This run uses the ASAP7 PDK with modified .lib files. The gates' delay, capacitance and power values were changed, so the results differ from those of the original ASAP7. The other PDK files (.lef, .gds, wire RC) are unchanged.

`config.mk`:
```
export PLATFORM = asap7
export DESIGN_NAME = route_lookup_ctrl_flat
export DESIGN_NICKNAME = d
export VERILOG_FILES = /design/src/rtl/route_lookup_if.sv /design/src/rtl/route_lookup_ctrl.sv /design/src/flat_wrapper.sv
export SDC_FILE = /design/constraint.sdc
export NUM_CORES = 1
export LEC_CHECK = 0
export BUFFER_PORTS_ARGS = -buffer_cell BUFx2_ASAP7_75t_R
export CORE_ASPECT_RATIO = 0.5
export CORE_MARGIN = 1.2
export CORE_UTILIZATION = 53
export CORNER = TC
export DETAILED_ROUTE_END_ITERATION = 8
export PLACE_DENSITY = 0.83
export SYNTH_ARGS = -nofsm -noshare
export SYNTH_HDL_FRONTEND = slang
export SYNTH_SLANG_ARGS = --single-unit
export TC_NLDM_LIB_FILES = /design/modified/asap7sc7p5t_AO_RVT_TT_nldm_211120.lib /design/modified/asap7sc7p5t_INVBUF_RVT_TT_nldm_220122.lib /design/modified/asap7sc7p5t_OA_RVT_TT_nldm_211120.lib /design/modified/asap7sc7p5t_SIMPLE_RVT_TT_nldm_211120.lib /design/modified/asap7sc7p5t_SEQ_RVT_TT_nldm_220123.lib
```
`constraint.sdc`:
```
# times in ps, capacitances in fF
create_clock -name clk -period 300 [get_ports clk]
set_input_delay 60 -clock clk [delete_from_list [all_inputs] [get_ports clk]]
set_output_delay 60 -clock clk [all_outputs]
set_load 5 [all_outputs]
```
`src/rtl/route_lookup_if.sv`:
```
// Signal bundle between the descriptor source, the router lookup block, the downstream consumer and route_lookup_ctrl.
interface route_lookup_if #(
    parameter int unsigned TAG_W = 8
);
    logic             in_valid;
    logic             in_ready;
    logic [31:0]      in_dst_ip;
    logic [TAG_W-1:0] in_tag;
    logic             rt_init_done;
    logic             rt_init_error;
    logic             lookup_valid;
    logic [31:0]      lookup_dst_ip;
    logic             resp_valid;
    logic             resp_found;
    logic [15:0]      resp_out_port;
    logic [15:0]      resp_out_qp;
    logic [47:0]      resp_next_hop_mac;
    logic             resp_is_direct_host;
    logic             resp_is_broadcast;
    logic             resp_is_default_route;
    logic             out_valid;
    logic             out_ready;
    logic [TAG_W-1:0] out_tag;
    logic [15:0]      out_port;
    logic [15:0]      out_qp;
    logic [47:0]      out_mac;
    logic [2:0]       out_flags;
    logic             out_drop;
    logic [1:0]       out_reason;
    logic [15:0]      cnt_lookups;
    logic [15:0]      cnt_miss;
    logic [15:0]      cnt_timeout;

    modport master (
        output in_valid, in_dst_ip, in_tag, rt_init_done, rt_init_error,
               resp_valid, resp_found, resp_out_port, resp_out_qp, resp_next_hop_mac,
               resp_is_direct_host, resp_is_broadcast, resp_is_default_route, out_ready,
        input  in_ready, lookup_valid, lookup_dst_ip, out_valid, out_tag, out_port, out_qp,
               out_mac, out_flags, out_drop, out_reason, cnt_lookups, cnt_miss, cnt_timeout
    );

    modport slave (
        input  in_valid, in_dst_ip, in_tag, rt_init_done, rt_init_error,
               resp_valid, resp_found, resp_out_port, resp_out_qp, resp_next_hop_mac,
               resp_is_direct_host, resp_is_broadcast, resp_is_default_route, out_ready,
        output in_ready, lookup_valid, lookup_dst_ip, out_valid, out_tag, out_port, out_qp,
               out_mac, out_flags, out_drop, out_reason, cnt_lookups, cnt_miss, cnt_timeout
    );
endinterface

```
`src/rtl/route_lookup_ctrl.sv`:
```
// Buffers packet descriptors, issues one router lookup at a time with a response timeout,
// and presents a registered forwarding decision plus saturating statistics.
module route_lookup_ctrl #(
    parameter int unsigned TAG_W          = 8,
    parameter int unsigned FIFO_DEPTH     = 8,
    parameter int unsigned TIMEOUT_CYCLES = 64
) (
    input logic           clk,
    input logic           rst_n,
    route_lookup_if.slave bus
);
    localparam int unsigned AW = $clog2(FIFO_DEPTH);
    localparam int unsigned PW = AW + 1;
    localparam int unsigned TW = $clog2(TIMEOUT_CYCLES);
    localparam int unsigned DW = 32 + TAG_W;

    typedef enum logic [2:0] {
        S_WAIT_INIT,
        S_IDLE,
        S_ISSUE,
        S_WAIT_RESP,
        S_OUTPUT,
        S_ERROR
    } state_t;

    state_t           state;
    logic [DW-1:0]    mem [FIFO_DEPTH];
    logic [PW-1:0]    wr_ptr;
    logic [PW-1:0]    rd_ptr;
    logic             fifo_full_c;
    logic             fifo_empty_c;
    logic             push_c;
    logic             pop_c;
    logic [DW-1:0]    head_c;
    logic [31:0]      cur_ip;
    logic [TAG_W-1:0] cur_tag;
    logic [TW-1:0]    timer;
    logic             from_err;
    logic             lookup_valid_r;
    logic             out_valid_r;
    logic [TAG_W-1:0] out_tag_r;
    logic [15:0]      out_port_r;
    logic [15:0]      out_qp_r;
    logic [47:0]      out_mac_r;
    logic [2:0]       out_flags_r;
    logic             out_drop_r;
    logic [1:0]       out_reason_r;
    logic [15:0]      cnt_lookups_r;
    logic [15:0]      cnt_miss_r;
    logic [15:0]      cnt_timeout_r;

    function automatic logic [15:0] sat_inc(input logic [15:0] v);
        return (v == 16'hFFFF) ? v : v + 16'd1;
    endfunction

    // Extra pointer bit distinguishes full from empty when the index bits match.
    assign fifo_empty_c = (wr_ptr == rd_ptr);
    assign fifo_full_c  = (wr_ptr[AW-1:0] == rd_ptr[AW-1:0]) && (wr_ptr[AW] != rd_ptr[AW]);
    assign push_c       = bus.in_valid && !fifo_full_c;
    assign pop_c        = !fifo_empty_c && ((state == S_IDLE) || (state == S_ERROR));
    assign head_c       = mem[rd_ptr[AW-1:0]];

    always_ff @(posedge clk) begin
        if (push_c) mem[wr_ptr[AW-1:0]] <= {bus.in_tag, bus.in_dst_ip};
    end

    always_ff @(posedge clk or negedge rst_n) begin
        if (!rst_n) begin
            wr_ptr <= '0;
            rd_ptr <= '0;
        end else begin
            if (push_c) wr_ptr <= wr_ptr + PW'(1);
            if (pop_c)  rd_ptr <= rd_ptr + PW'(1);
        end
    end

    // Control FSM with registered request, decision and statistics outputs.
    always_ff @(posedge clk or negedge rst_n) begin
        if (!rst_n) begin
            state          <= S_WAIT_INIT;
            cur_ip         <= '0;
            cur_tag        <= '0;
            timer          <= '0;
            from_err       <= 1'b0;
            lookup_valid_r <= 1'b0;
            out_valid_r    <= 1'b0;
            out_tag_r      <= '0;
            out_port_r     <= '0;
            out_qp_r       <= '0;
            out_mac_r      <= '0;
            out_flags_r    <= '0;
            out_drop_r     <= 1'b0;
            out_reason_r   <= 2'b00;
            cnt_lookups_r  <= '0;
            cnt_miss_r     <= '0;
            cnt_timeout_r  <= '0;
        end else begin
            case (state)
                S_WAIT_INIT: begin
                    if (bus.rt_init_error)     state <= S_ERROR;
                    else if (bus.rt_init_done) state <= S_IDLE;
                end
                S_IDLE: begin
                    if (pop_c) begin
                        cur_ip         <= head_c[31:0];
                        cur_tag        <= head_c[32 +: TAG_W];
                        lookup_valid_r <= 1'b1;
                        state          <= S_ISSUE;
                    end
                end
                S_ISSUE: begin
                    lookup_valid_r <= 1'b0;
                    cnt_lookups_r  <= sat_inc(cnt_lookups_r);
                    timer          <= '0;
                    state          <= S_WAIT_RESP;
                end
                S_WAIT_RESP: begin
                    if (bus.resp_valid) begin
                        out_valid_r  <= 1'b1;
                        out_tag_r    <= cur_tag;
                        out_port_r   <= bus.resp_out_port;
                        out_qp_r     <= bus.resp_out_qp;
                        out_mac_r    <= bus.resp_next_hop_mac;
                        out_flags_r  <= {bus.resp_is_default_route, bus.resp_is_broadcast,
                                         bus.resp_is_direct_host};
                        out_drop_r   <= !bus.resp_found;
                        out_reason_r <= bus.resp_found ? 2'b00 : 2'b01;
                        if (!bus.resp_found) cnt_miss_r <= sat_inc(cnt_miss_r);
                        from_err     <= 1'b0;
                        state        <= S_OUTPUT;
                    end else if (timer == TW'(TIMEOUT_CYCLES - 1)) begin
                        out_valid_r   <= 1'b1;
                        out_tag_r     <= cur_tag;
                        out_port_r    <= '0;
                        out_qp_r      <= '0;
                        out_mac_r     <= '0;
                        out_flags_r   <= '0;
                        out_drop_r    <= 1'b1;
                        out_reason_r  <= 2'b10;
                        cnt_timeout_r <= sat_inc(cnt_timeout_r);
                        from_err      <= 1'b0;
                        state         <= S_OUTPUT;
                    end else begin
                        timer <= timer + TW'(1);
                    end
                end
                S_OUTPUT: begin
                    if (bus.out_ready) begin
                        out_valid_r <= 1'b0;
                        state       <= from_err ? S_ERROR : S_IDLE;
                    end
                end
                S_ERROR: begin
                    // Flush queued descriptors as drops without touching the router.
                    if (pop_c) begin
                        out_valid_r  <= 1'b1;
                        out_tag_r    <= head_c[32 +: TAG_W];
                        out_port_r   <= '0;
                        out_qp_r     <= '0;
                        out_mac_r    <= '0;
                        out_flags_r  <= '0;
                        out_drop_r   <= 1'b1;
                        out_reason_r <= 2'b11;
                        from_err     <= 1'b1;
                        state        <= S_OUTPUT;
                    end
                end
                default: state <= S_WAIT_INIT;
            endcase
        end
    end

    assign bus.in_ready      = !fifo_full_c;
    assign bus.lookup_valid  = lookup_valid_r;
    assign bus.lookup_dst_ip = cur_ip;
    assign bus.out_valid     = out_valid_r;
    assign bus.out_tag       = out_tag_r;
    assign bus.out_port      = out_port_r;
    assign bus.out_qp        = out_qp_r;
    assign bus.out_mac       = out_mac_r;
    assign bus.out_flags     = out_flags_r;
    assign bus.out_drop      = out_drop_r;
    assign bus.out_reason    = out_reason_r;
    assign bus.cnt_lookups   = cnt_lookups_r;
    assign bus.cnt_miss      = cnt_miss_r;
    assign bus.cnt_timeout   = cnt_timeout_r;
endmodule

```
`src/flat_wrapper.sv`:
```
// flat-port wrapper written by rule: the top's interface ports become plain ports
module route_lookup_ctrl_flat 
#(
    parameter int unsigned TAG_W          = 8,
    parameter int unsigned FIFO_DEPTH     = 8,
    parameter int unsigned TIMEOUT_CYCLES = 64
)
  (clk, rst_n, bus_in_valid, bus_in_dst_ip, bus_in_tag, bus_rt_init_done, bus_rt_init_error, bus_resp_valid, bus_resp_found, bus_resp_out_port, bus_resp_out_qp, bus_resp_next_hop_mac, bus_resp_is_direct_host, bus_resp_is_broadcast, bus_resp_is_default_route, bus_out_ready, bus_in_ready, bus_lookup_valid, bus_lookup_dst_ip, bus_out_valid, bus_out_tag, bus_out_port, bus_out_qp, bus_out_mac, bus_out_flags, bus_out_drop, bus_out_reason, bus_cnt_lookups, bus_cnt_miss, bus_cnt_timeout);
  route_lookup_if #(.TAG_W(TAG_W)) bus_i ();
  input logic clk;
  input logic rst_n;
  input wire logic [$bits(bus_i.in_valid)-1:0] bus_in_valid;
  input wire logic [$bits(bus_i.in_dst_ip)-1:0] bus_in_dst_ip;
  input wire logic [$bits(bus_i.in_tag)-1:0] bus_in_tag;
  input wire logic [$bits(bus_i.rt_init_done)-1:0] bus_rt_init_done;
  input wire logic [$bits(bus_i.rt_init_error)-1:0] bus_rt_init_error;
  input wire logic [$bits(bus_i.resp_valid)-1:0] bus_resp_valid;
  input wire logic [$bits(bus_i.resp_found)-1:0] bus_resp_found;
  input wire logic [$bits(bus_i.resp_out_port)-1:0] bus_resp_out_port;
  input wire logic [$bits(bus_i.resp_out_qp)-1:0] bus_resp_out_qp;
  input wire logic [$bits(bus_i.resp_next_hop_mac)-1:0] bus_resp_next_hop_mac;
  input wire logic [$bits(bus_i.resp_is_direct_host)-1:0] bus_resp_is_direct_host;
  input wire logic [$bits(bus_i.resp_is_broadcast)-1:0] bus_resp_is_broadcast;
  input wire logic [$bits(bus_i.resp_is_default_route)-1:0] bus_resp_is_default_route;
  input wire logic [$bits(bus_i.out_ready)-1:0] bus_out_ready;
  output wire logic [$bits(bus_i.in_ready)-1:0] bus_in_ready;
  output wire logic [$bits(bus_i.lookup_valid)-1:0] bus_lookup_valid;
  output wire logic [$bits(bus_i.lookup_dst_ip)-1:0] bus_lookup_dst_ip;
  output wire logic [$bits(bus_i.out_valid)-1:0] bus_out_valid;
  output wire logic [$bits(bus_i.out_tag)-1:0] bus_out_tag;
  output wire logic [$bits(bus_i.out_port)-1:0] bus_out_port;
  output wire logic [$bits(bus_i.out_qp)-1:0] bus_out_qp;
  output wire logic [$bits(bus_i.out_mac)-1:0] bus_out_mac;
  output wire logic [$bits(bus_i.out_flags)-1:0] bus_out_flags;
  output wire logic [$bits(bus_i.out_drop)-1:0] bus_out_drop;
  output wire logic [$bits(bus_i.out_reason)-1:0] bus_out_reason;
  output wire logic [$bits(bus_i.cnt_lookups)-1:0] bus_cnt_lookups;
  output wire logic [$bits(bus_i.cnt_miss)-1:0] bus_cnt_miss;
  output wire logic [$bits(bus_i.cnt_timeout)-1:0] bus_cnt_timeout;
  assign bus_i.in_valid = bus_in_valid;
  assign bus_i.in_dst_ip = bus_in_dst_ip;
  assign bus_i.in_tag = bus_in_tag;
  assign bus_i.rt_init_done = bus_rt_init_done;
  assign bus_i.rt_init_error = bus_rt_init_error;
  assign bus_i.resp_valid = bus_resp_valid;
  assign bus_i.resp_found = bus_resp_found;
  assign bus_i.resp_out_port = bus_resp_out_port;
  assign bus_i.resp_out_qp = bus_resp_out_qp;
  assign bus_i.resp_next_hop_mac = bus_resp_next_hop_mac;
  assign bus_i.resp_is_direct_host = bus_resp_is_direct_host;
  assign bus_i.resp_is_broadcast = bus_resp_is_broadcast;
  assign bus_i.resp_is_default_route = bus_resp_is_default_route;
  assign bus_i.out_ready = bus_out_ready;
  assign bus_in_ready = bus_i.in_ready;
  assign bus_lookup_valid = bus_i.lookup_valid;
  assign bus_lookup_dst_ip = bus_i.lookup_dst_ip;
  assign bus_out_valid = bus_i.out_valid;
  assign bus_out_tag = bus_i.out_tag;
  assign bus_out_port = bus_i.out_port;
  assign bus_out_qp = bus_i.out_qp;
  assign bus_out_mac = bus_i.out_mac;
  assign bus_out_flags = bus_i.out_flags;
  assign bus_out_drop = bus_i.out_drop;
  assign bus_out_reason = bus_i.out_reason;
  assign bus_cnt_lookups = bus_i.cnt_lookups;
  assign bus_cnt_miss = bus_i.cnt_miss;
  assign bus_cnt_timeout = bus_i.cnt_timeout;
  route_lookup_ctrl #(.TAG_W(TAG_W), .FIFO_DEPTH(FIFO_DEPTH), .TIMEOUT_CYCLES(TIMEOUT_CYCLES)) u_core (.clk(clk), .rst_n(rst_n), .bus(bus_i));
endmodule
```
`asap7_excerpts/config.mk`:
```
# Excerpt of asap7/config.mk
# The design's config.mk overrides what is set with ?=.
export DONT_USE_CELLS          = *x1p*_ASAP7* *xp*_ASAP7*
export DONT_USE_CELLS          += SDF* ICG*
export IO_PLACER_H             ?= M4
export IO_PLACER_V             ?= M5
export PLACE_DENSITY ?= 0.60
export MIN_ROUTING_LAYER       ?= M2
export MIN_CLK_ROUTING_LAYER   ?= M4
export MAX_ROUTING_LAYER       ?= M7
```
`asap7_excerpts/tech.lef`:
```
# Excerpt of asap7/lef/asap7_tech_1x_201209.lef
LAYER M1
  TYPE ROUTING ;
  DIRECTION VERTICAL ;
  PITCH 0.036 ;
  WIDTH 0.018 ;
END M1
LAYER M2
  TYPE ROUTING ;
  DIRECTION HORIZONTAL ;
  WIDTH 0.018 ;
  PITCH 0.045 0.036 ;
END M2
LAYER M3
  TYPE ROUTING ;
  DIRECTION VERTICAL ;
  PITCH 0.036 ;
  WIDTH 0.018 ;
END M3
LAYER M4
  TYPE ROUTING ;
  DIRECTION HORIZONTAL ;
  PITCH 0.048 ;
  WIDTH 0.024 ;
END M4
LAYER M5
  TYPE ROUTING ;
  DIRECTION VERTICAL ;
  PITCH 0.048 ;
  WIDTH 0.024 ;
END M5
LAYER M6
  TYPE ROUTING ;
  DIRECTION HORIZONTAL ;
  PITCH 0.064 ;
  WIDTH 0.032 ;
END M6
LAYER M7
  TYPE ROUTING ;
  DIRECTION VERTICAL ;
  PITCH 0.064 ;
  WIDTH 0.032 ;
  TYPE ROUTING ;
  DIRECTION VERTICAL ;
END M7
# Excerpt of asap7/lef/asap7sc7p5t_28_R_1x_220121a.lef
SITE asap7sc7p5t
  CLASS CORE ;
  SIZE 0.054 BY 0.270 ;
END asap7sc7p5t
```
`asap7_excerpts/setRC.tcl`:
```
# Excerpt of asap7/setRC.tcl
# kohm/um and fF/um, for estimates until the routed wires are extracted.
set_layer_rc -layer M2 -resistance 4.62311E-02 -capacitance 1.84542E-01
set_layer_rc -layer M3 -resistance 3.63251E-02 -capacitance 1.53955E-01
set_layer_rc -layer M4 -resistance 2.03083E-02 -capacitance 1.89434E-01
set_layer_rc -layer M5 -resistance 1.93005E-02 -capacitance 1.71593E-01
set_layer_rc -layer M6 -resistance 1.18619E-02 -capacitance 1.76146E-01
set_layer_rc -layer M7 -resistance 1.25311E-02 -capacitance 1.47030E-01
set_wire_rc -signal -resistance 3.23151E-02 -capacitance 1.73323E-01
set_wire_rc -clock -resistance 5.13971E-02 -capacitance 1.44549E-01
```
`asap7_excerpts/modified/cells.lib`:
```
/* modified .lib (not the original values) */
/* An excerpt, not the whole library; the values are the modified ones that the flow read. Cells:
   for some kinds of gate, the type with the most instances after synthesis of the first run. It
   also covers part of the worst setup path after synthesis of the first run. Some of that path's
   arcs have their delay table, with only the index points near the path's slews and loads. Of an
   arc's conditions, only those that set its delay on the path are kept. The other tables are
   samples, cut to their first index points. Units and nominal conditions, the same in each file,
   are given once. Everything else is left out. */
/* /design/modified/asap7sc7p5t_AO_RVT_TT_nldm_211120.lib (modified) */
library (asap7sc7p5t_AO_RVT_TT_nldm_211120) {
  delay_model : table_lookup;
  capacitive_load_unit (1,ff);
  leakage_power_unit : "1pW";
  time_unit : "1ps";
  voltage_unit : "1V";
  nom_voltage : 0.7;
  lu_table_template (delay_template_7x7_x1) {
    variable_1 : input_net_transition;
    variable_2 : total_output_net_capacitance;
  }
  power_lut_template (power_template_7x7_x1) {
    variable_1 : input_transition_time;
    variable_2 : total_output_net_capacitance;
  }
  cell (AO21x1_ASAP7_75t_R) {
    area : 0.08748;
    leakage_power () {
      value : 80.0798;
    }
    pin (Y) {
      direction : output;
      function : "(A1 * A2) + (B)";
      timing () {
        related_pin : "B";
        timing_sense : positive_unate;
        timing_type : combinational;
        when : "(!A1 * A2)";
        cell_rise (delay_template_7x7_x1) {
          index_1 ("10, 20");
          index_2 ("0.72, 1.44, 2.88");
          values ( \
            "11.7911, 14.14, 18.5878", \
            "14.0471, 16.4032, 20.8599" \
          );
        }
      }
      internal_power () {
        related_pin : "B";
        when : "(!A1 * !A2)";
        rise_power (power_template_7x7_x1) {
          index_1 ("5, 10");
          index_2 ("0.72, 1.44");
          values ( \
            "0.124319, 0.129305", \
            "0.119202, 0.123907" \
          );
        }
      }
    }
    pin (A1) {
      direction : input;
      capacitance : 0.728393;
    }
    pin (A2) {
      direction : input;
      capacitance : 0.746726;
    }
    pin (B) {
      direction : input;
      capacitance : 0.747665;
    }
  }
}
/* /design/modified/asap7sc7p5t_INVBUF_RVT_TT_nldm_220122.lib (modified) */
library (asap7sc7p5t_INVBUF_RVT_TT_nldm_211120) {
  lu_table_template (delay_template_7x7_x1) {
    variable_1 : input_net_transition;
    variable_2 : total_output_net_capacitance;
  }
  cell (BUFx2_ASAP7_75t_R) {
    area : 0.0729;
    leakage_power () {
      value : 60.0274;
    }
    pin (Y) {
      direction : output;
      function : "A";
    }
    pin (A) {
      direction : input;
      capacitance : 0.662506;
    }
  }
  cell (BUFx3_ASAP7_75t_R) {
    area : 0.08748;
    pin (Y) {
      direction : output;
      function : "A";
      timing () {
        related_pin : "A";
        timing_sense : positive_unate;
        timing_type : combinational;
        cell_fall (delay_template_7x7_x1) {
          index_1 ("5, 10, 20");
          index_2 ("2.88, 5.76, 11.52, 23.04");
          values ( \
            "21.6967, 26.0192, 33.6667, 48.2595", \
            "23.6514, 27.9721, 35.6456, 50.2476", \
            "27.8719, 32.1687, 39.6475, 54.2361" \
          );
        }
      }
    }
    pin (A) {
      direction : input;
      capacitance : 0.780692;
    }
  }
  cell (INVx1_ASAP7_75t_R) {
    area : 0.04374;
    leakage_power () {
      value : 46.5545;
    }
    pin (Y) {
      direction : output;
      function : "!A";
      timing () {
        related_pin : "A";
        timing_sense : negative_unate;
        timing_type : combinational;
        cell_rise (delay_template_7x7_x1) {
          index_1 ("5, 10");
          index_2 ("0.72, 1.44, 2.88");
          values ( \
            "9.32465, 13.2857, 21.0269", \
            "11.7441, 15.6815, 23.3724" \
          );
        }
      }
    }
    pin (A) {
      direction : input;
      capacitance : 0.632327;
    }
  }
}
/* /design/modified/asap7sc7p5t_OA_RVT_TT_nldm_211120.lib (modified) */
library (asap7sc7p5t_OA_RVT_TT_nldm_211120) {
  lu_table_template (delay_template_7x7_x1) {
    variable_1 : input_net_transition;
    variable_2 : total_output_net_capacitance;
  }
  cell (OA21x2_ASAP7_75t_R) {
    area : 0.10206;
    leakage_power () {
      value : 168.931;
    }
    pin (Y) {
      direction : output;
      function : "(A1 * B) + (A2 * B)";
      timing () {
        related_pin : "A1";
        timing_sense : positive_unate;
        timing_type : combinational;
        cell_rise (delay_template_7x7_x1) {
          index_1 ("5, 10");
          index_2 ("1.44, 2.88, 5.76");
          values ( \
            "24.8212, 29.161, 36.6934", \
            "26.6109, 30.9477, 38.4708" \
          );
        }
      }
    }
    pin (A1) {
      direction : input;
      capacitance : 0.549137;
    }
    pin (A2) {
      direction : input;
      capacitance : 0.579042;
    }
    pin (B) {
      direction : input;
      capacitance : 0.566927;
    }
  }
}
/* /design/modified/asap7sc7p5t_SIMPLE_RVT_TT_nldm_211120.lib (modified) */
library (asap7sc7p5t_SIMPLE_RVT_TT_nldm_211120) {
  lu_table_template (delay_template_7x7_x1) {
    variable_1 : input_net_transition;
    variable_2 : total_output_net_capacitance;
  }
  power_lut_template (power_template_7x7_x1) {
    variable_1 : input_transition_time;
    variable_2 : total_output_net_capacitance;
  }
  cell (AND4x1_ASAP7_75t_R) {
    area : 0.10206;
    leakage_power () {
      value : 74.6235;
    }
    pin (Y) {
      direction : output;
      function : "(A * B * C * D)";
      timing () {
        related_pin : "B";
        timing_sense : positive_unate;
        timing_type : combinational;
        cell_rise (delay_template_7x7_x1) {
          index_1 ("20, 40, 80");
          index_2 ("0.72, 1.44");
          values ( \
            "31.8708, 36.0987", \
            "36.3481, 40.6258", \
            "42.882, 47.2605" \
          );
        }
      }
    }
    pin (A) {
      direction : input;
      capacitance : 0.64219;
    }
    pin (B) {
      direction : input;
      capacitance : 0.596723;
    }
    pin (C) {
      direction : input;
      capacitance : 0.593248;
    }
    pin (D) {
      direction : input;
      capacitance : 0.613201;
    }
  }
  cell (NAND2x1_ASAP7_75t_R) {
    area : 0.08748;
    leakage_power () {
      value : 39.2313;
    }
    pin (Y) {
      direction : output;
      function : "(!A) + (!B)";
      timing () {
        related_pin : "A";
        timing_sense : negative_unate;
        timing_type : combinational;
        cell_rise (delay_template_7x7_x1) {
          index_1 ("5, 10");
          index_2 ("0.72, 1.44, 2.88");
          values ( \
            "11.311, 14.542, 20.8439", \
            "13.1808, 16.5179, 22.7987" \
          );
        }
      }
      internal_power () {
        related_pin : "B";
        rise_power (power_template_7x7_x1) {
          index_1 ("5, 10, 20");
          index_2 ("0.72, 1.44, 2.88");
          values ( \
            "0.197773, 0.20564, 0.212012", \
            "0.189992, 0.196156, 0.203286", \
            "0.182295, 0.186985, 0.19409" \
          );
        }
      }
    }
    pin (A) {
      direction : input;
      capacitance : 1.41596;
    }
    pin (B) {
      direction : input;
      capacitance : 1.41617;
    }
  }
  cell (NOR2x1_ASAP7_75t_R) {
    area : 0.08748;
    leakage_power () {
      value : 61.5471;
    }
    pin (Y) {
      direction : output;
      function : "(!A * !B)";
      timing () {
        related_pin : "A";
        timing_sense : negative_unate;
        timing_type : combinational;
        cell_rise (delay_template_7x7_x1) {
          index_1 ("5, 10, 20");
          index_2 ("0.72, 1.44");
          values ( \
            "13.2945, 17.3134", \
            "15.4483, 19.4989", \
            "18.8679, 23.3752" \
          );
        }
      }
    }
    pin (A) {
      direction : input;
      capacitance : 1.06144;
    }
    pin (B) {
      direction : input;
      capacitance : 1.07821;
    }
  }
  cell (OR3x1_ASAP7_75t_R) {
    area : 0.08748;
    leakage_power () {
      value : 88.9079;
    }
    pin (Y) {
      direction : output;
      function : "(A) + (B) + (C)";
    }
    pin (A) {
      direction : input;
      capacitance : 0.668405;
    }
    pin (B) {
      direction : input;
      capacitance : 0.62496;
    }
    pin (C) {
      direction : input;
      capacitance : 0.625283;
    }
  }
  cell (OR4x1_ASAP7_75t_R) {
    area : 0.10206;
    pin (Y) {
      direction : output;
      function : "(A) + (B) + (C) + (D)";
      timing () {
        related_pin : "A";
        timing_sense : positive_unate;
        timing_type : combinational;
        cell_fall (delay_template_7x7_x1) {
          index_1 ("40, 80, 160");
          index_2 ("2.88, 5.76");
          values ( \
            "41.4638, 50.4181", \
            "48.9861, 58.2068", \
            "59.6361, 68.8288" \
          );
        }
      }
    }
    pin (A) {
      direction : input;
      capacitance : 0.673678;
    }
    pin (B) {
      direction : input;
      capacitance : 0.623596;
    }
    pin (C) {
      direction : input;
      capacitance : 0.618988;
    }
    pin (D) {
      direction : input;
      capacitance : 0.640972;
    }
  }
  cell (TIEHIx1_ASAP7_75t_R) {
    area : 0.04374;
    leakage_power () {
      value : 0.5261;
    }
    pin (H) {
      direction : output;
      function : "1";
    }
  }
  cell (XNOR2x2_ASAP7_75t_R) {
    area : 0.16038;
    leakage_power () {
      value : 193.96;
    }
    pin (Y) {
      direction : output;
      function : "(A * B) + (!A * !B)";
      timing () {
        related_pin : "A";
        timing_sense : positive_unate;
        timing_type : combinational;
        when : "B";
        cell_rise (delay_template_7x7_x1) {
          index_1 ("5, 10, 20");
          index_2 ("1.44, 2.88, 5.76");
          values ( \
            "29.0473, 33.9495, 42.368", \
            "30.5789, 35.4804, 43.9006", \
            "33.5609, 38.4462, 46.8351" \
          );
        }
      }
    }
    pin (A) {
      direction : input;
      capacitance : 1.30336;
    }
    pin (B) {
      direction : input;
      capacitance : 1.26007;
    }
  }
}
/* /design/modified/asap7sc7p5t_SEQ_RVT_TT_nldm_220123.lib (modified) */
library (asap7sc7p5t_SEQ_RVT_TT_nldm_220123) {
  lu_table_template (delay_template_7x7) {
    variable_1 : input_net_transition;
    variable_2 : total_output_net_capacitance;
  }
  power_lut_template (passive_power_template_7x1) {
    variable_1 : input_transition_time;
  }
  cell (DFFASRHQNx1_ASAP7_75t_R) {
    area : 0.37908;
    pin (QN) {
      direction : output;
      function : "IQN";
      timing () {
        related_pin : "CLK";
        timing_sense : non_unate;
        timing_type : rising_edge;
        cell_fall (delay_template_7x7) {
          index_1 ("5, 10, 20");
          index_2 ("1.44, 2.88, 5.76, 11.52");
          values ( \
            "53.4824, 61.8388, 74.1937, 94.0792", \
            "55.0693, 63.4298, 75.7845, 95.6745", \
            "58.1595, 66.5217, 78.8787, 98.7703" \
          );
        }
      }
    }
    pin (CLK) {
      direction : input;
      capacitance : 0.523076;
    }
    pin (D) {
      direction : input;
      capacitance : 0.634697;
    }
    pin (RESETN) {
      direction : input;
      capacitance : 0.835963;
    }
    pin (SETN) {
      direction : input;
      capacitance : 1.21978;
    }
    ff (IQN,IQNN) {
      clear : "!SETN";
      clocked_on : "CLK";
      next_state : "!D";
      preset : "!RESETN";
    }
  }
  cell (DFFHQNx1_ASAP7_75t_R) {
    area : 0.2916;
    leakage_power () {
      value : 172.303;
    }
    pin (QN) {
      direction : output;
      function : "IQN";
    }
    pin (CLK) {
      direction : input;
      capacitance : 0.536452;
      internal_power () {
        when : "(!D * !QN)";
        fall_power (passive_power_template_7x1) {
          index_1 ("5, 10, 20");
          values ( \
            "0.533668, 0.530477, 0.524991" \
          );
        }
      }
    }
    pin (D) {
      direction : input;
      capacitance : 0.631469;
    }
    ff (IQN,IQNN) {
      clocked_on : "CLK";
      next_state : "!D";
    }
  }
}
```
(results with the modified .lib)
# Yosys cells after proc, flatten, opt, wreduce, memory -nomap -nowiden
# Memory sizes are Yosys's and may differ from the RTL's.
# Index checks and enable logic that the tools add are counted.
dict set report totals {
  regBits 202
  mem_bits_rw 320
  input_bits 131
  out_inout_bits 177
  elab_cells 119
  memories 1
}
# memory words word_bits rd rd_clocked_by_memory_dff write_ports line
set memory_table {}
lappend memory_table {u_core.mem 8 40 1 0 1 route_lookup_ctrl.sv:27} ;# logic [DW-1:0] mem [FIFO_DEPTH];
dict set report classes {
  n_addsub 6
  n_eq_ne 19
  n_mux 48
  bitwise 5
  reduce_logical 21
}
# cell count
set ops {}
lappend ops {{$mux W48} 3}
lappend ops {{$pmux W48 S2} 1}
lappend ops {{$mux W16} 4}
lappend ops {{$pmux W16 S2} 2}
lappend ops {{$add A16 B1 Y16 const B} 3}
lappend ops {{$eq A16 B16 Y1 const B} 3}
lappend ops {{$mux W3} 11}
lappend ops {{$mux W8} 3}
lappend ops {{$pmux W3 S6} 1}
lappend ops {{$pmux W8 S2} 1}
lappend ops {{$mux W6} 2}
lappend ops {{$pmux W6 S2} 1}
lappend ops {{$reduce_and A4 Y1} 3}
lappend ops {{$mux W1} 10}
lappend ops {{$add A4 B1 Y4 const B} 2}
lappend ops {{$add A6 B1 Y6 const B} 1}
lappend ops {{$eq A3 B2 Y1 const B} 2}
lappend ops {{$eq A3 B3 Y1 const B} 2}
lappend ops {{$eq A6 B6 Y1 const B} 1}
lappend ops {{$mux W2} 3}
lappend ops {{$ne A2 B2 Y1 const B} 3}
lappend ops {{$pmux W1 S2} 3}
lappend ops {{$pmux W3 S2} 1}
lappend ops {{$reduce_and A2 Y1} 3}
lappend ops {{18 further kinds} 30}

# Depth between registers and ports, before layout
# Gate-level depths: netlist of the first run.
dict set report depth {
  word_depth 6
  depth_mapped 9
}

# Least setup slack after synthesis of the first run
# No wires, ideal clock.
dict set report synth_path {
  kind {reg-to-reg}
  from {register u_core.timer[0]}
  to {register u_core.out_mac_r[32], in the netlist u_core.bus.out_mac[32]}
  setup_time_ps 17.3
  arrival_time_ps 326.5
  slack_ps -43.9
  stages_incl_launch_ff 9
  period_less_slack_ps 343.9
  cell_sequence {DFFASRHQNx1 > OR4x1 > OR3x1 > BUFx3 > AOI22x1 > BUFx3 > BUFx2 > AND4x1 > AO21x1}
}
dict set report synth_via {
  elab_chain_len 3
}
# element line
set synth_lines {}
lappend synth_lines {{start, declared} route_lookup_ctrl.sv:37} ;# logic [TW-1:0] timer;
lappend synth_lines {{start signal, assigned} route_lookup_ctrl.sv:144} ;# timer <= timer + TW'(1);
lappend synth_lines {{$eq A6 B6 Y1} route_lookup_ctrl.sv:131} ;# end else if (timer == TW'(TIMEOUT_CYCLES - 1)) begin
lappend synth_lines {{$ne A3 B2 Y1 (no source line)} -}
lappend synth_lines {{$reduce_and A3 Y1 (no source line)} -}
lappend synth_lines {{end signal, assigned} route_lookup_ctrl.sv:123} ;# out_mac_r <= bus.resp_next_hop_mac;
lappend synth_lines {{end, declared} route_lookup_ctrl.sv:44} ;# logic [47:0] out_mac_r;
# No other way between the ends.
# A chain may end at the register's enable or synchronous reset.

# Worst setup path after layout of the first run
dict set report layout_path {
  from {register u_core.wr_ptr[3]}
  to {output port bus_in_ready}
}
dict set report layout_via {
  elab_chain_len 3
}
# element line
set layout_lines {}
lappend layout_lines {{start, declared} route_lookup_ctrl.sv:28} ;# logic [PW-1:0] wr_ptr;
lappend layout_lines {{start signal, assigned} route_lookup_ctrl.sv:72} ;# if (push_c) wr_ptr <= wr_ptr + PW'(1);
lappend layout_lines {{$ne A1 B1 Y1} route_lookup_ctrl.sv:58} ;# assign fifo_full_c = (wr_ptr[AW-1:0] == rd_ptr[AW-1:0]) && (wr_ptr[AW] != rd_ptr[AW]);
lappend layout_lines {{$logic_and A1 B1 Y1} route_lookup_ctrl.sv:58}
lappend layout_lines {{$logic_not A1 Y1} route_lookup_ctrl.sv:173} ;# assign bus.in_ready = !fifo_full_c;
lappend layout_lines {{end, declared} flat_wrapper.sv:26} ;# output wire logic [$bits(bus_i.in_ready)-1:0] bus_in_ready;
# No other way between the ends.

# Use of the excerpt's cells after synthesis of the first run
# cell count area_um2
set synth_cell_usage {}
lappend synth_cell_usage {NAND2x1 372 32.543}
lappend synth_cell_usage {INVx1 323 14.128}
lappend synth_cell_usage {DFFHQNx1 320 93.312}
lappend synth_cell_usage {AO21x1 282 24.669}
lappend synth_cell_usage {DFFASRHQNx1 202 76.574}
lappend synth_cell_usage {OA21x2 173 17.656}
lappend synth_cell_usage {NOR2x1 154 13.472}
lappend synth_cell_usage {BUFx2 133 9.696}
lappend synth_cell_usage {OR3x1 92 8.048}
lappend synth_cell_usage {AND4x1 86 8.777}
lappend synth_cell_usage {BUFx3 39 3.412}
lappend synth_cell_usage {XNOR2x2 34 5.453}
lappend synth_cell_usage {OR4x1 23 2.347}
lappend synth_cell_usage {TIEHIx1 1 0.044}
lappend synth_cell_usage {{types not in the excerpt (26)} 342 40.314}
lappend synth_cell_usage {{all cells} 2576 350.445}

# Worst setup path after synthesis of the first run, arc by arc
# No wires, ideal clock.
dict set report synth_launch {
  kind {reg-to-reg}
  launch_clock_arrival_ps 0.0
}
# cell arc edges input_slew_ps fanout output_load_fF cell_delay_ps out_arrival_ps
set synth_arcs {}
lappend synth_arcs {DFFASRHQNx1 {CLK to QN} {rise to fall} 0.0 6 4.39 66.7 66.7}
lappend synth_arcs {OR4x1 {A to Y} {fall to fall} 43.9 4 3.80 45.1 111.8}
lappend synth_arcs {OR3x1 {C to Y} {fall to fall} 28.3 1 0.78 26.7 138.5}
lappend synth_arcs {BUFx3 {A to Y} {fall to fall} 10.6 10 8.61 32.0 170.5}
lappend synth_arcs {AOI22x1 {A1 to Y} {fall to rise} 27.2 6 6.18 30.8 201.3}
lappend synth_arcs {BUFx3 {A to Y} {rise to rise} 48.5 10 5.73 38.9 240.2}
lappend synth_arcs {BUFx2 {A to Y} {rise to rise} 25.1 10 5.97 38.4 278.6}
lappend synth_arcs {AND4x1 {B to Y} {rise to rise} 34.5 1 0.74 35.2 313.8}
lappend synth_arcs {AO21x1 {B to Y} {rise to rise} 15.5 1 0.63 12.8 326.5}
dict set report synth_path_end {
  arrival_time_ps 326.5
  required_time_ps 282.7
  slack_ps -43.9
}

(results with the modified .lib)
==> impl_metrics.yaml, run 1 <==
route:
  vias: 26984
  postRouteAntennaNets: 0
  wirelength_um: 8480
  drt_iter0_drc: 648
  wire_per_inst_um: 2.34
  drc_errors: 0
  dr.pass1.iters: 4
  viasPerCell: 7.46
layout:
  area_growth_pct: 26.8
  multi_input_area_um2: 162
  utilization_pct: 68.7
  regArea_um2: 170
  finalNetCount: 3567
  design_area_um2: 444
  nFillCells: 2699
  drive_gt1_share_pct: 42.3
  num_antenna_cells: 0
power:
  leakagePower_nw: 242
  power_density_mw_per_mm2: 26700
  ir_worst_vdd_uv: 10800
floorplan:
  ioPinCount: 308
  start_util_pct: 54.2
  core_um2: 647
  num_rows: 66
  design.die.area_um2: 798
  die_h_um: 20.6
  die_x_um: 38.8
clocking:
  numCtsBuffers: 22
  htreeDepth: 1
  cts.sinks: 522
  clk_latency_ps: 122
  cts_tree: "done"
  cts.clk_slew.worst_paths_ps: 34
  cts_root_buf: "BUFx8"
  cts_buffer_depth: 3
placed_design:
  gp_congestion: 0.577
  dpl_cell_area_um2: 400
  portBuffers: 307
  place_hpwl_um: 5180
  pre_cts_slack_ps: -44.9
status:
  status: "complete, but fails checks"
  violations: "setup timing"
sta:
  finalCritPeriodShare_pct: 138
  fin_skew_ps: 15.2
  maxSlewViolCount: 0
  setup_viol: 558
  period_minus_slack_ps: 413
  rsz0062_at_grt: "true"
  whs_ps: 5.08
  max_slew_margin_pct: 56.2
  fmax_mhz: 2420
  hold_viol: 0
  setup_slack_ps: -113
  worst_slew_pin_slew_ps: 140
global_route:
  overflow: 0
  grt_use_total_pct: 12.0
  grt_first_pass_wirelength_um: 12800
  grt_pass1_vias: 24520
  grt_max_degree: 49
logic_synthesis:
  syn_area_um2: 350
  yosysMostFrequentCell: "NAND2x1"
  synth_area_per_cell_um2: 0.136
  netlist-cell-type-count: 40
  synth_cells: 2576
  synth_seq_area_share_pct: 48.5
  synth_common_cells: "NAND2x1, INVx1, DFFHQNx1, AO21x1, DFFASRHQNx1"
  synth_top_area_share_pct: 26.6
  synth_ff_type: "DFFHQNx1"
  synth-async-reset-ratio_pct: 38.7
  yosysWarnings: 1
  yosysTopAreaCell: "DFFHQNx1"
  synth-seq-cells: 522
  ys_top_cells_by_area: "DFFHQNx1, DFFASRHQNx1, NAND2x1"
setup_path:
  endpoint_kind: "primary output"
  critical_path_class: "reg -> out"
  worstPathArrival_ps: 353
  critPathLaunchType: "flip-flop"
  cp.required_ps: 240
  worstPathMaxFanout: 5
flow_run:
  maxCapViolations: 0
hold_path:
  min_path_type: "in -> reg"
-- routing by layer --
layer	routed length (µm)	part of all wire [%]	track usage (%)	vias to the layer above
M7	0	0	0	-
M6	0	0	0	4
M5	336	4.0	2.82	4
M4	1050	12	2.11	320
M3	4320	51	26.1	2105
M2	2770	33	27.1	14533
M1	-	-	-	10018
-- path summary, 6_finish.rpt --
kind	startpoint	to	slack, ps	cells past startpoint
max in group asynchronous	rst_n	u_core.bus.out_mac[18]	220	4
setup / recovery	u_core.wr_ptr[3]	bus_in_ready	-113	5
hold reg to reg	u_core.bus.out_tag[1]	u_core.bus.out_tag[1]	51	1
min in group asynchronous	rst_n	u_core.bus.cnt_lookups[15]	14	4
setup reg to reg	u_core.rd_ptr[3]	u_core.bus.out_mac[23]	-107	8
hold / removal	bus_in_dst_ip[27]	u_core.mem[6][27]	5	4
-- flip-flops by register name, summed over array words and instances, names as in the netlist, 4 cells and up --
| name | cells |
|---|---|
| u_core.bus.out_mac | 48 |
| u_core.bus.out_qp | 16 |
| u_core.cur_tag | 8 |
| u_core.bus.cnt_timeout | 16 |
| u_core.bus.out_port | 16 |
| u_core.rd_ptr | 4 |
| u_core.bus.out_tag | 8 |
| u_core.bus.cnt_miss | 16 |
| u_core.bus.cnt_lookups | 16 |
| u_core.mem | 320 |
| u_core.bus.lookup_dst_ip | 32 |
| u_core.timer | 6 |
| u_core.wr_ptr | 4 |
-- final cells by class --
cell class | count | area share [%]
well taps | 166 | 1.09
clock inverters | 9 | 0.263
multi-input cells | 1535 | 36.5
repair buffers | 827 | 16.8
flip-flops and latches | 522 | 38.2
tie cells | 202 | 1.99
clock buffers | 31 | 1.90
inverters | 326 | 3.27
-- per-stage QoR --
step / power (mW) / instances / TNS, ps
after floorplan: 9.16 / 2777 / -9624
after global placement: 9.96 / 3238 / -11830
after detailed placement: 10.0 / 3238 / -13256
after CTS: 11.7 / 3588 / -30711
after global routing: 12.2 / 3618 / -33182
final: 11.9 / 3618 / -29103
-- where the power goes --
part	switching, mW	leakage (nW)	internal [mW]
combinational	3.22	155	3.08
clock	0.764	6.56	0.664
sequential	0.895	79.9	3.26
total	4.88	242	7.00
-- critical path, stage by stage, from the launching register on --
cell and delay, ps:
DFFASRHQNx1 64, XOR2x2 50, AND4x2 50, INVx5 17, BUFx6f 24, BUFx6f 22
-- cells in the final DEF (no fill, tap or decap), types with 99 or more instances in the layout --
master,instances
DFFASRHQNx1,202
OA211x2,136
DFFHQNx1,320
INVx1,321
OA21x2,173
BUFx3,108
TIEHIx1,202
NAND2x1,249
AO21x1,282
BUFx6f,99
NAND2x2,125
BUFx2,587
-- cell families after synthesis --
group	after synthesis	synth area share, %
and+or+nand+nor	814	21.0
DFF	522	48.5
other	1	0.0125
buffers and inverters	522	8.87
AOI/OAI and AO/OA	676	19.7
xor gates and xnor gates	41	1.89
-- timing repair --
action	4_1_cts	5_1_grt
endpoints found under the setup margin	593	667
pin swaps	3	1
cloned	17	18
hold buffers	279	2
setup buffers	16	13
hold endpoints to repair	453	3
Power figures use the tool's default switching activity.
==> run 2, diff against run 1 <==
--- a/config.mk
+++ b/config.mk
@@ -10,8 +10,9 @@
 export CORE_MARGIN = 1.2
 export CORE_UTILIZATION = 53
 export CORNER = TC
+export CTS_CLUSTER_SIZE = 16
 export DETAILED_ROUTE_END_ITERATION = 8
-export PLACE_DENSITY = 0.83
+export PLACE_DENSITY = 0.79
 export SYNTH_ARGS = -nofsm -noshare
 export SYNTH_HDL_FRONTEND = slang
 export SYNTH_SLANG_ARGS = --single-unit
(results with the modified .lib)
==> impl_metrics.yaml, run 2 (synthesis gave the netlist of run 1 again) <==
hold_path:
  min_path_type: "in -> reg"
setup_path:
  worstPathMaxFanout: 104
  critical_path_class: "reg -> reg"
  crit_chain: "BUFx3, BUFx24, OA211x2, OR3x1, AND3x1, AO21x1"
  rrSetupSlack_ps: -114
  cp_slowest_cell: "OA211x2"
  cp.required_ps: 408
  cp_top_family: "compound AO/OA/AOI/OAI gates"
  critPathBufInv: 2
  critPathLaunchType: "flip-flop"
  endpoint_kind: "flip-flop"
  worstPathArrival_ps: 522
  critPathMaxStageDelay_ps: 97
power:
  p_seq_share_pct: 32.1
  clockPowerShare_pct: 13.5
  swShare_pct: 40.7
  combPwrFrac_pct: 54.3
  leakagePower_nw: 269
  power_density_mw_per_mm2: 27900
  finalPower_mw: 13.2
  p_sw_mw: 5.37
  p_int_mw: 7.84
  ir_worst_vdd_uv: 12400
route:
  vias: 28887
  drc_errors: 0
  dr.pass1.iters: 4
  drt_iter0_drc: 811
  wirelength_um: 9810
  viasPerCell: 7.73
  postRouteAntennaNets: 0
  wire_per_inst_um: 2.63
sta:
  setup_viol: 540
  maxSlewViolCount: 0
  hold_viol: 0
  max_slew_margin_pct: 12.7
  period_minus_slack_ps: 414
  rsz0062_at_grt: "true"
  finalCritPeriodShare_pct: 138
  fmax_mhz: 2420
  worst_slew_pin_slew_ps: 279
  fin_skew_ps: 13.6
  setup_slack_ps: -114
placed_design:
  gp_congestion: 0.580
  place_hpwl_um: 5210
  dpl_cell_area_um2: 401
  pre_cts_slack_ps: -49.3
  portBuffers: 307
  dp.cells: 3241
layout:
  regArea_um2: 170
  drive_gt1_share_pct: 46.4
  multi_input_area_um2: 168
  final_common_cell: "BUFx2"
  nFillCells: 2561
  design_area_um2: 473
  layout_common_cells: "BUFx2, INVx1, DFFHQNx1"
  largest_reg_flops: 320
  finalNetCount: 3673
  area_growth_pct: 35.1
  layoutNonFillerInstCount: 3735
  num_antenna_cells: 0
clocking:
  cts_root_buf: "BUFx8"
  htreeDepth: 2
  cts.clk_slew.worst_paths_ps: 20
  cts.sinks: 522
  cts_tree: "done"
  clk_latency_ps: 121
  cts_buffer_depth: 3
  numCtsBuffers: 38
floorplan:
  design.die.area_um2: 798
  ioPinCount: 308
  die_x_um: 38.8
  core_um2: 647
  start_util_pct: 54.2
  die_h_um: 20.6
  num_rows: 66
global_route:
  grt_first_pass_wirelength_um: 14500
  grt_pass1_vias: 25892
  grt_use_total_pct: 14.0
  grt_max_degree: 105
  overflow: 0
flow_run:
  maxCapViolations: 0
status:
  violations: "setup timing"
  status: "complete, but fails checks"
-- run 2: cell types whose count changed in the layout (fill, tap and decap cells not counted), moves of 16 or more --
cell,before,now
BUFx12f,15,66
BUFx16f,21,40
BUFx3,108,128
INVx1,321,337
NAND2x1,249,232
NAND2x2,125,143
NOR2x1,94,24
NOR2x2,61,131
-- run 2: area by class of cell --
cell class,instances,area share [%]
multi-input cells,1536,35.4
clock inverters,29,0.487
clock buffers,38,2.42
well taps,166,1.02
inverters,326,3.09
flip-flops and latches,522,35.9
tie cells,202,1.87
repair buffers,916,19.8
-- run 2: path summary, 6_finish.rpt --
check | start | endpoint | cells past startpoint
min in group asynchronous | rst_n | u_core.bus.lookup_dst_ip[17] | 3
max in group asynchronous | rst_n | u_core.bus.cnt_miss[12] | 3
min | bus_in_tag[0] | u_core.mem[0][32] | 3
min reg2reg | u_core.bus.out_tag[1] | u_core.bus.out_tag[1] | 1
max reg2reg | u_core.rd_ptr[0] | u_core.bus.lookup_dst_ip[7] | 6
max | u_core.rd_ptr[0] | u_core.bus.lookup_dst_ip[7] | 6
-- run 2: repair_timing --
| item | 4_1_cts | 5_1_grt |
|---|---|---|
| setup buffers | 59 | 16 |
| gates cloned | 73 | 4 |
| hold endpoints to repair | 438 | 1 |
| setup endpoints to repair | 556 | 663 |
| pin swaps | 58 | 15 |
| hold buffers | 286 | 1 |
| resized for setup | 398 | 59 |
-- run 2: routing by layer --
metal  global-route usage [%]  part of all wire (%)  wire length, µm
M4                       3.47                    14             1390
M6                          0                 0.061                6
M7                          0                 0.061                6
M2                       31.7                    32             3110
M5                       3.32                   4.1              401
M3                       29.5                    50             4900
-- run 2: worst reg2reg max path, delay by kind of cell (launching register included) --
kind,cells,stage delay (ps)
buf+inv,2,87
flops,1,66
simple gates,2,47
compound gates,2,202
-- run 2: through the flow --
step	setup TNS, ps	util (%)	hold WS (ps)
finish	-35188	73.2	7.01
global route	-38864	73.2	1.16
CTS	-30784	72.5	1.81
detailed placement	-13964	62.0	52.3
global placement	-12371	62.0	52.3
floorplan	-9624	-	40.5
-- run 2: power by group through the flow --
stage               clock network (mW)  registers, mW  logic, mW
CTS                               1.78           4.20       6.90
finish                            1.79           4.24       7.18
detailed placement                   0           4.19       5.88
global route                      1.85           4.28       7.37
global placement                     0           4.17       5.82
floorplan                            0           4.13       5.03
==> run 3, diff against run 2 <==
--- a/config.mk
+++ b/config.mk
@@ -6,13 +6,15 @@
 export NUM_CORES = 1
 export LEC_CHECK = 0
 export BUFFER_PORTS_ARGS = -buffer_cell BUFx2_ASAP7_75t_R
+export CELL_PAD_IN_SITES_DETAIL_PLACEMENT = 0
+export CELL_PAD_IN_SITES_GLOBAL_PLACEMENT = 1
 export CORE_ASPECT_RATIO = 0.5
 export CORE_MARGIN = 1.2
-export CORE_UTILIZATION = 53
+export CORE_UTILIZATION = 51
 export CORNER = TC
 export CTS_CLUSTER_SIZE = 16
 export DETAILED_ROUTE_END_ITERATION = 8
-export PLACE_DENSITY = 0.79
+export PLACE_DENSITY = 0.88
 export SYNTH_ARGS = -nofsm -noshare
 export SYNTH_HDL_FRONTEND = slang
 export SYNTH_SLANG_ARGS = --single-unit
==> constraint.sdc (replaced) <==
# times in ps, capacitances in fF
create_clock -name clk -period 505 [get_ports clk]
set_input_delay 101 -clock clk [delete_from_list [all_inputs] [get_ports clk]]
set_output_delay 101 -clock clk [all_outputs]
set_load 5 [all_outputs]
(results with the modified .lib)
==> impl_metrics.yaml, run 3 (synthesis gave the netlist of run 1 again) <==
route:
  dr.pass1.iters: 4
  wirelength_um: 7140
  postRouteAntennaNets: 0
  vias: 23808
  drt_iter0_drc: 780
  drc_errors: 0
  viasPerCell: 7.52
  wire_per_inst_um: 2.25
setup_path:
  endpoint_kind: "flip-flop"
  cp_slowest_cell: "OA211x2"
  critPathLaunchType: "flip-flop"
  critical_path_class: "reg -> reg"
  reg2reg_from: "u_core.state[1]"
  worstSetupStartpoint: "u_core.state[1]"
  cp.required_ps: 598
  r2r_cells: 6
  worstPathMaxFanout: 93
  critPathMaxStageDelay_ps: 125
  crit_chain: "NOR2x2, NAND2x1, NAND2x2, BUFx6f, OA211x2, AOI22x1"
  worstPathArrival_ps: 585
sta:
  maxSlewViolCount: 0
  fin_skew_ps: 15.9
  finalCritPeriodShare_pct: 97.4
  setup_viol: 0
  max_slew_margin_pct: 0.766
  whs_ps: -0.461
  hold_viol: 1
  fin_setup_tns_ps: 0
  worst_slew_pin_slew_ps: 318
  period_minus_slack_ps: 492
  fmax_mhz: 2030
  rsz0062_at_grt: "false"
status:
  violations: "hold timing"
  status: "complete, but fails checks"
layout:
  drive_gt1_share_pct: 26.5
  finalNetCount: 3104
  final_common_cell: "NAND2x1"
  num_antenna_cells: 0
  area_growth_pct: 11.3
  largest_reg_flops: 320
  multi_input_area_um2: 149
  layout_common_cells: "NAND2x1, INVx1, DFFHQNx1"
  regArea_um2: 170
  nFillCells: 3583
power:
  leakagePower_nw: 206
  power_density_mw_per_mm2: 16900
  ir_worst_vdd_uv: 7140
clocking:
  cts_tree: "done"
  cts_root_buf: "BUFx8"
  ctsHoldBuffers: 0
  cts_buffer_depth: 3
  htreeDepth: 2
  cts_resized: 0
  cts.sinks: 522
  numCtsBuffers: 38
  cts_setup_buffers: 0
  cts.clk_slew.worst_paths_ps: 18
  clk_latency_ps: 122
placed_design:
  place_hpwl_um: 4480
  gp_congestion: 0.553
  portBuffers: 307
floorplan:
  die_x_um: 39.5
  num_rows: 68
  design.die.area_um2: 826
  die_h_um: 20.9
  core_um2: 679
  ioPinCount: 308
  start_util_pct: 51.6
global_route:
  grt_pass1_vias: 21260
  overflow: 0
  grt_use_total_pct: 10.2
  grt_max_degree: 99
  grt_first_pass_wirelength_um: 11100
flow_run:
  maxCapViolations: 0
hold_path:
  min_path_type: "in -> async"
==> run 3: cell types whose count changed in the layout (fill, tap and decap cells not counted), sizes merged <==
cell and delta:
BUF -563, AND5 -4, NAND2 -1, CKINVDC -1
INV -3
==> run 3: cell type report <==
| cell class | instances | share of cell area (%) |
|---|---|---|
| multi-input combinational | 1531 | 38.3 |
| sequential | 522 | 43.6 |
| inverter | 326 | 3.69 |
| clock inverter | 25 | 0.505 |
| clock buffer | 39 | 3.02 |
| tie | 202 | 2.27 |
| tap | 171 | 1.28 |
| timing repair buffer | 352 | 7.39 |
==> run 3: stage by stage <==
step / instance area (µm²) / instances / total power [mW] / util, % / setup slack [ps]
3_5_place_dp: 376 / 3104 / 5.57 / 55.4 / 67.3
2_1_floorplan: 359 / 2777 / 5.18 / - / 161
3_3_place_gp: 376 / 3104 / 5.55 / 55.4 / 71.0
5_1_grt: 390 / 3168 / 6.83 / 57.4 / 14.9
6_report: 390 / 3168 / 6.60 / 57.4 / 13.3
4_1_cts: 390 / 3168 / 6.62 / 57.4 / 22.5
==> run 3: critical path: cells and delay by family, from the launching register on <==
family                 cells  cell delay [ps]
AND/OR/NAND/NOR            3              110
AO/OA/AOI/OAI              2              139
flip-flops                 1               99
buffers and inverters      1               40
==> run 3: worst paths after layout <==
path / slack, ps / end
worst max-delay path: 13 / u_core.bus.out_tag[5]
max in group asynchronous: 320 / u_core.bus.lookup_dst_ip[17]
min in group clk: 12 / u_core.mem[2][23]
worst min register to register: 52 / u_core.bus.out_tag[0]
worst max register to register: 13 / u_core.bus.out_tag[5]
worst min-delay path: -0.5 / u_core.bus.out_mac[4]
==> run 3: per-layer routing <==
layer	vias up	global-route usage [%]	wire [µm]	part of all wire, %
M6	0	0	0	0
M2	13139	25.2	2850	40
M5	0	2.77	317	4.4
M3	1279	20.1	3330	47
M4	305	2.02	643	9.0
M1	9085	-	-	-
M7	-	0	0	0
==> run 3: power by group <==
part           internal (mW)  switching (mW)
combinational           1.47            1.68
sequential              1.94           0.455
clock                  0.554           0.506
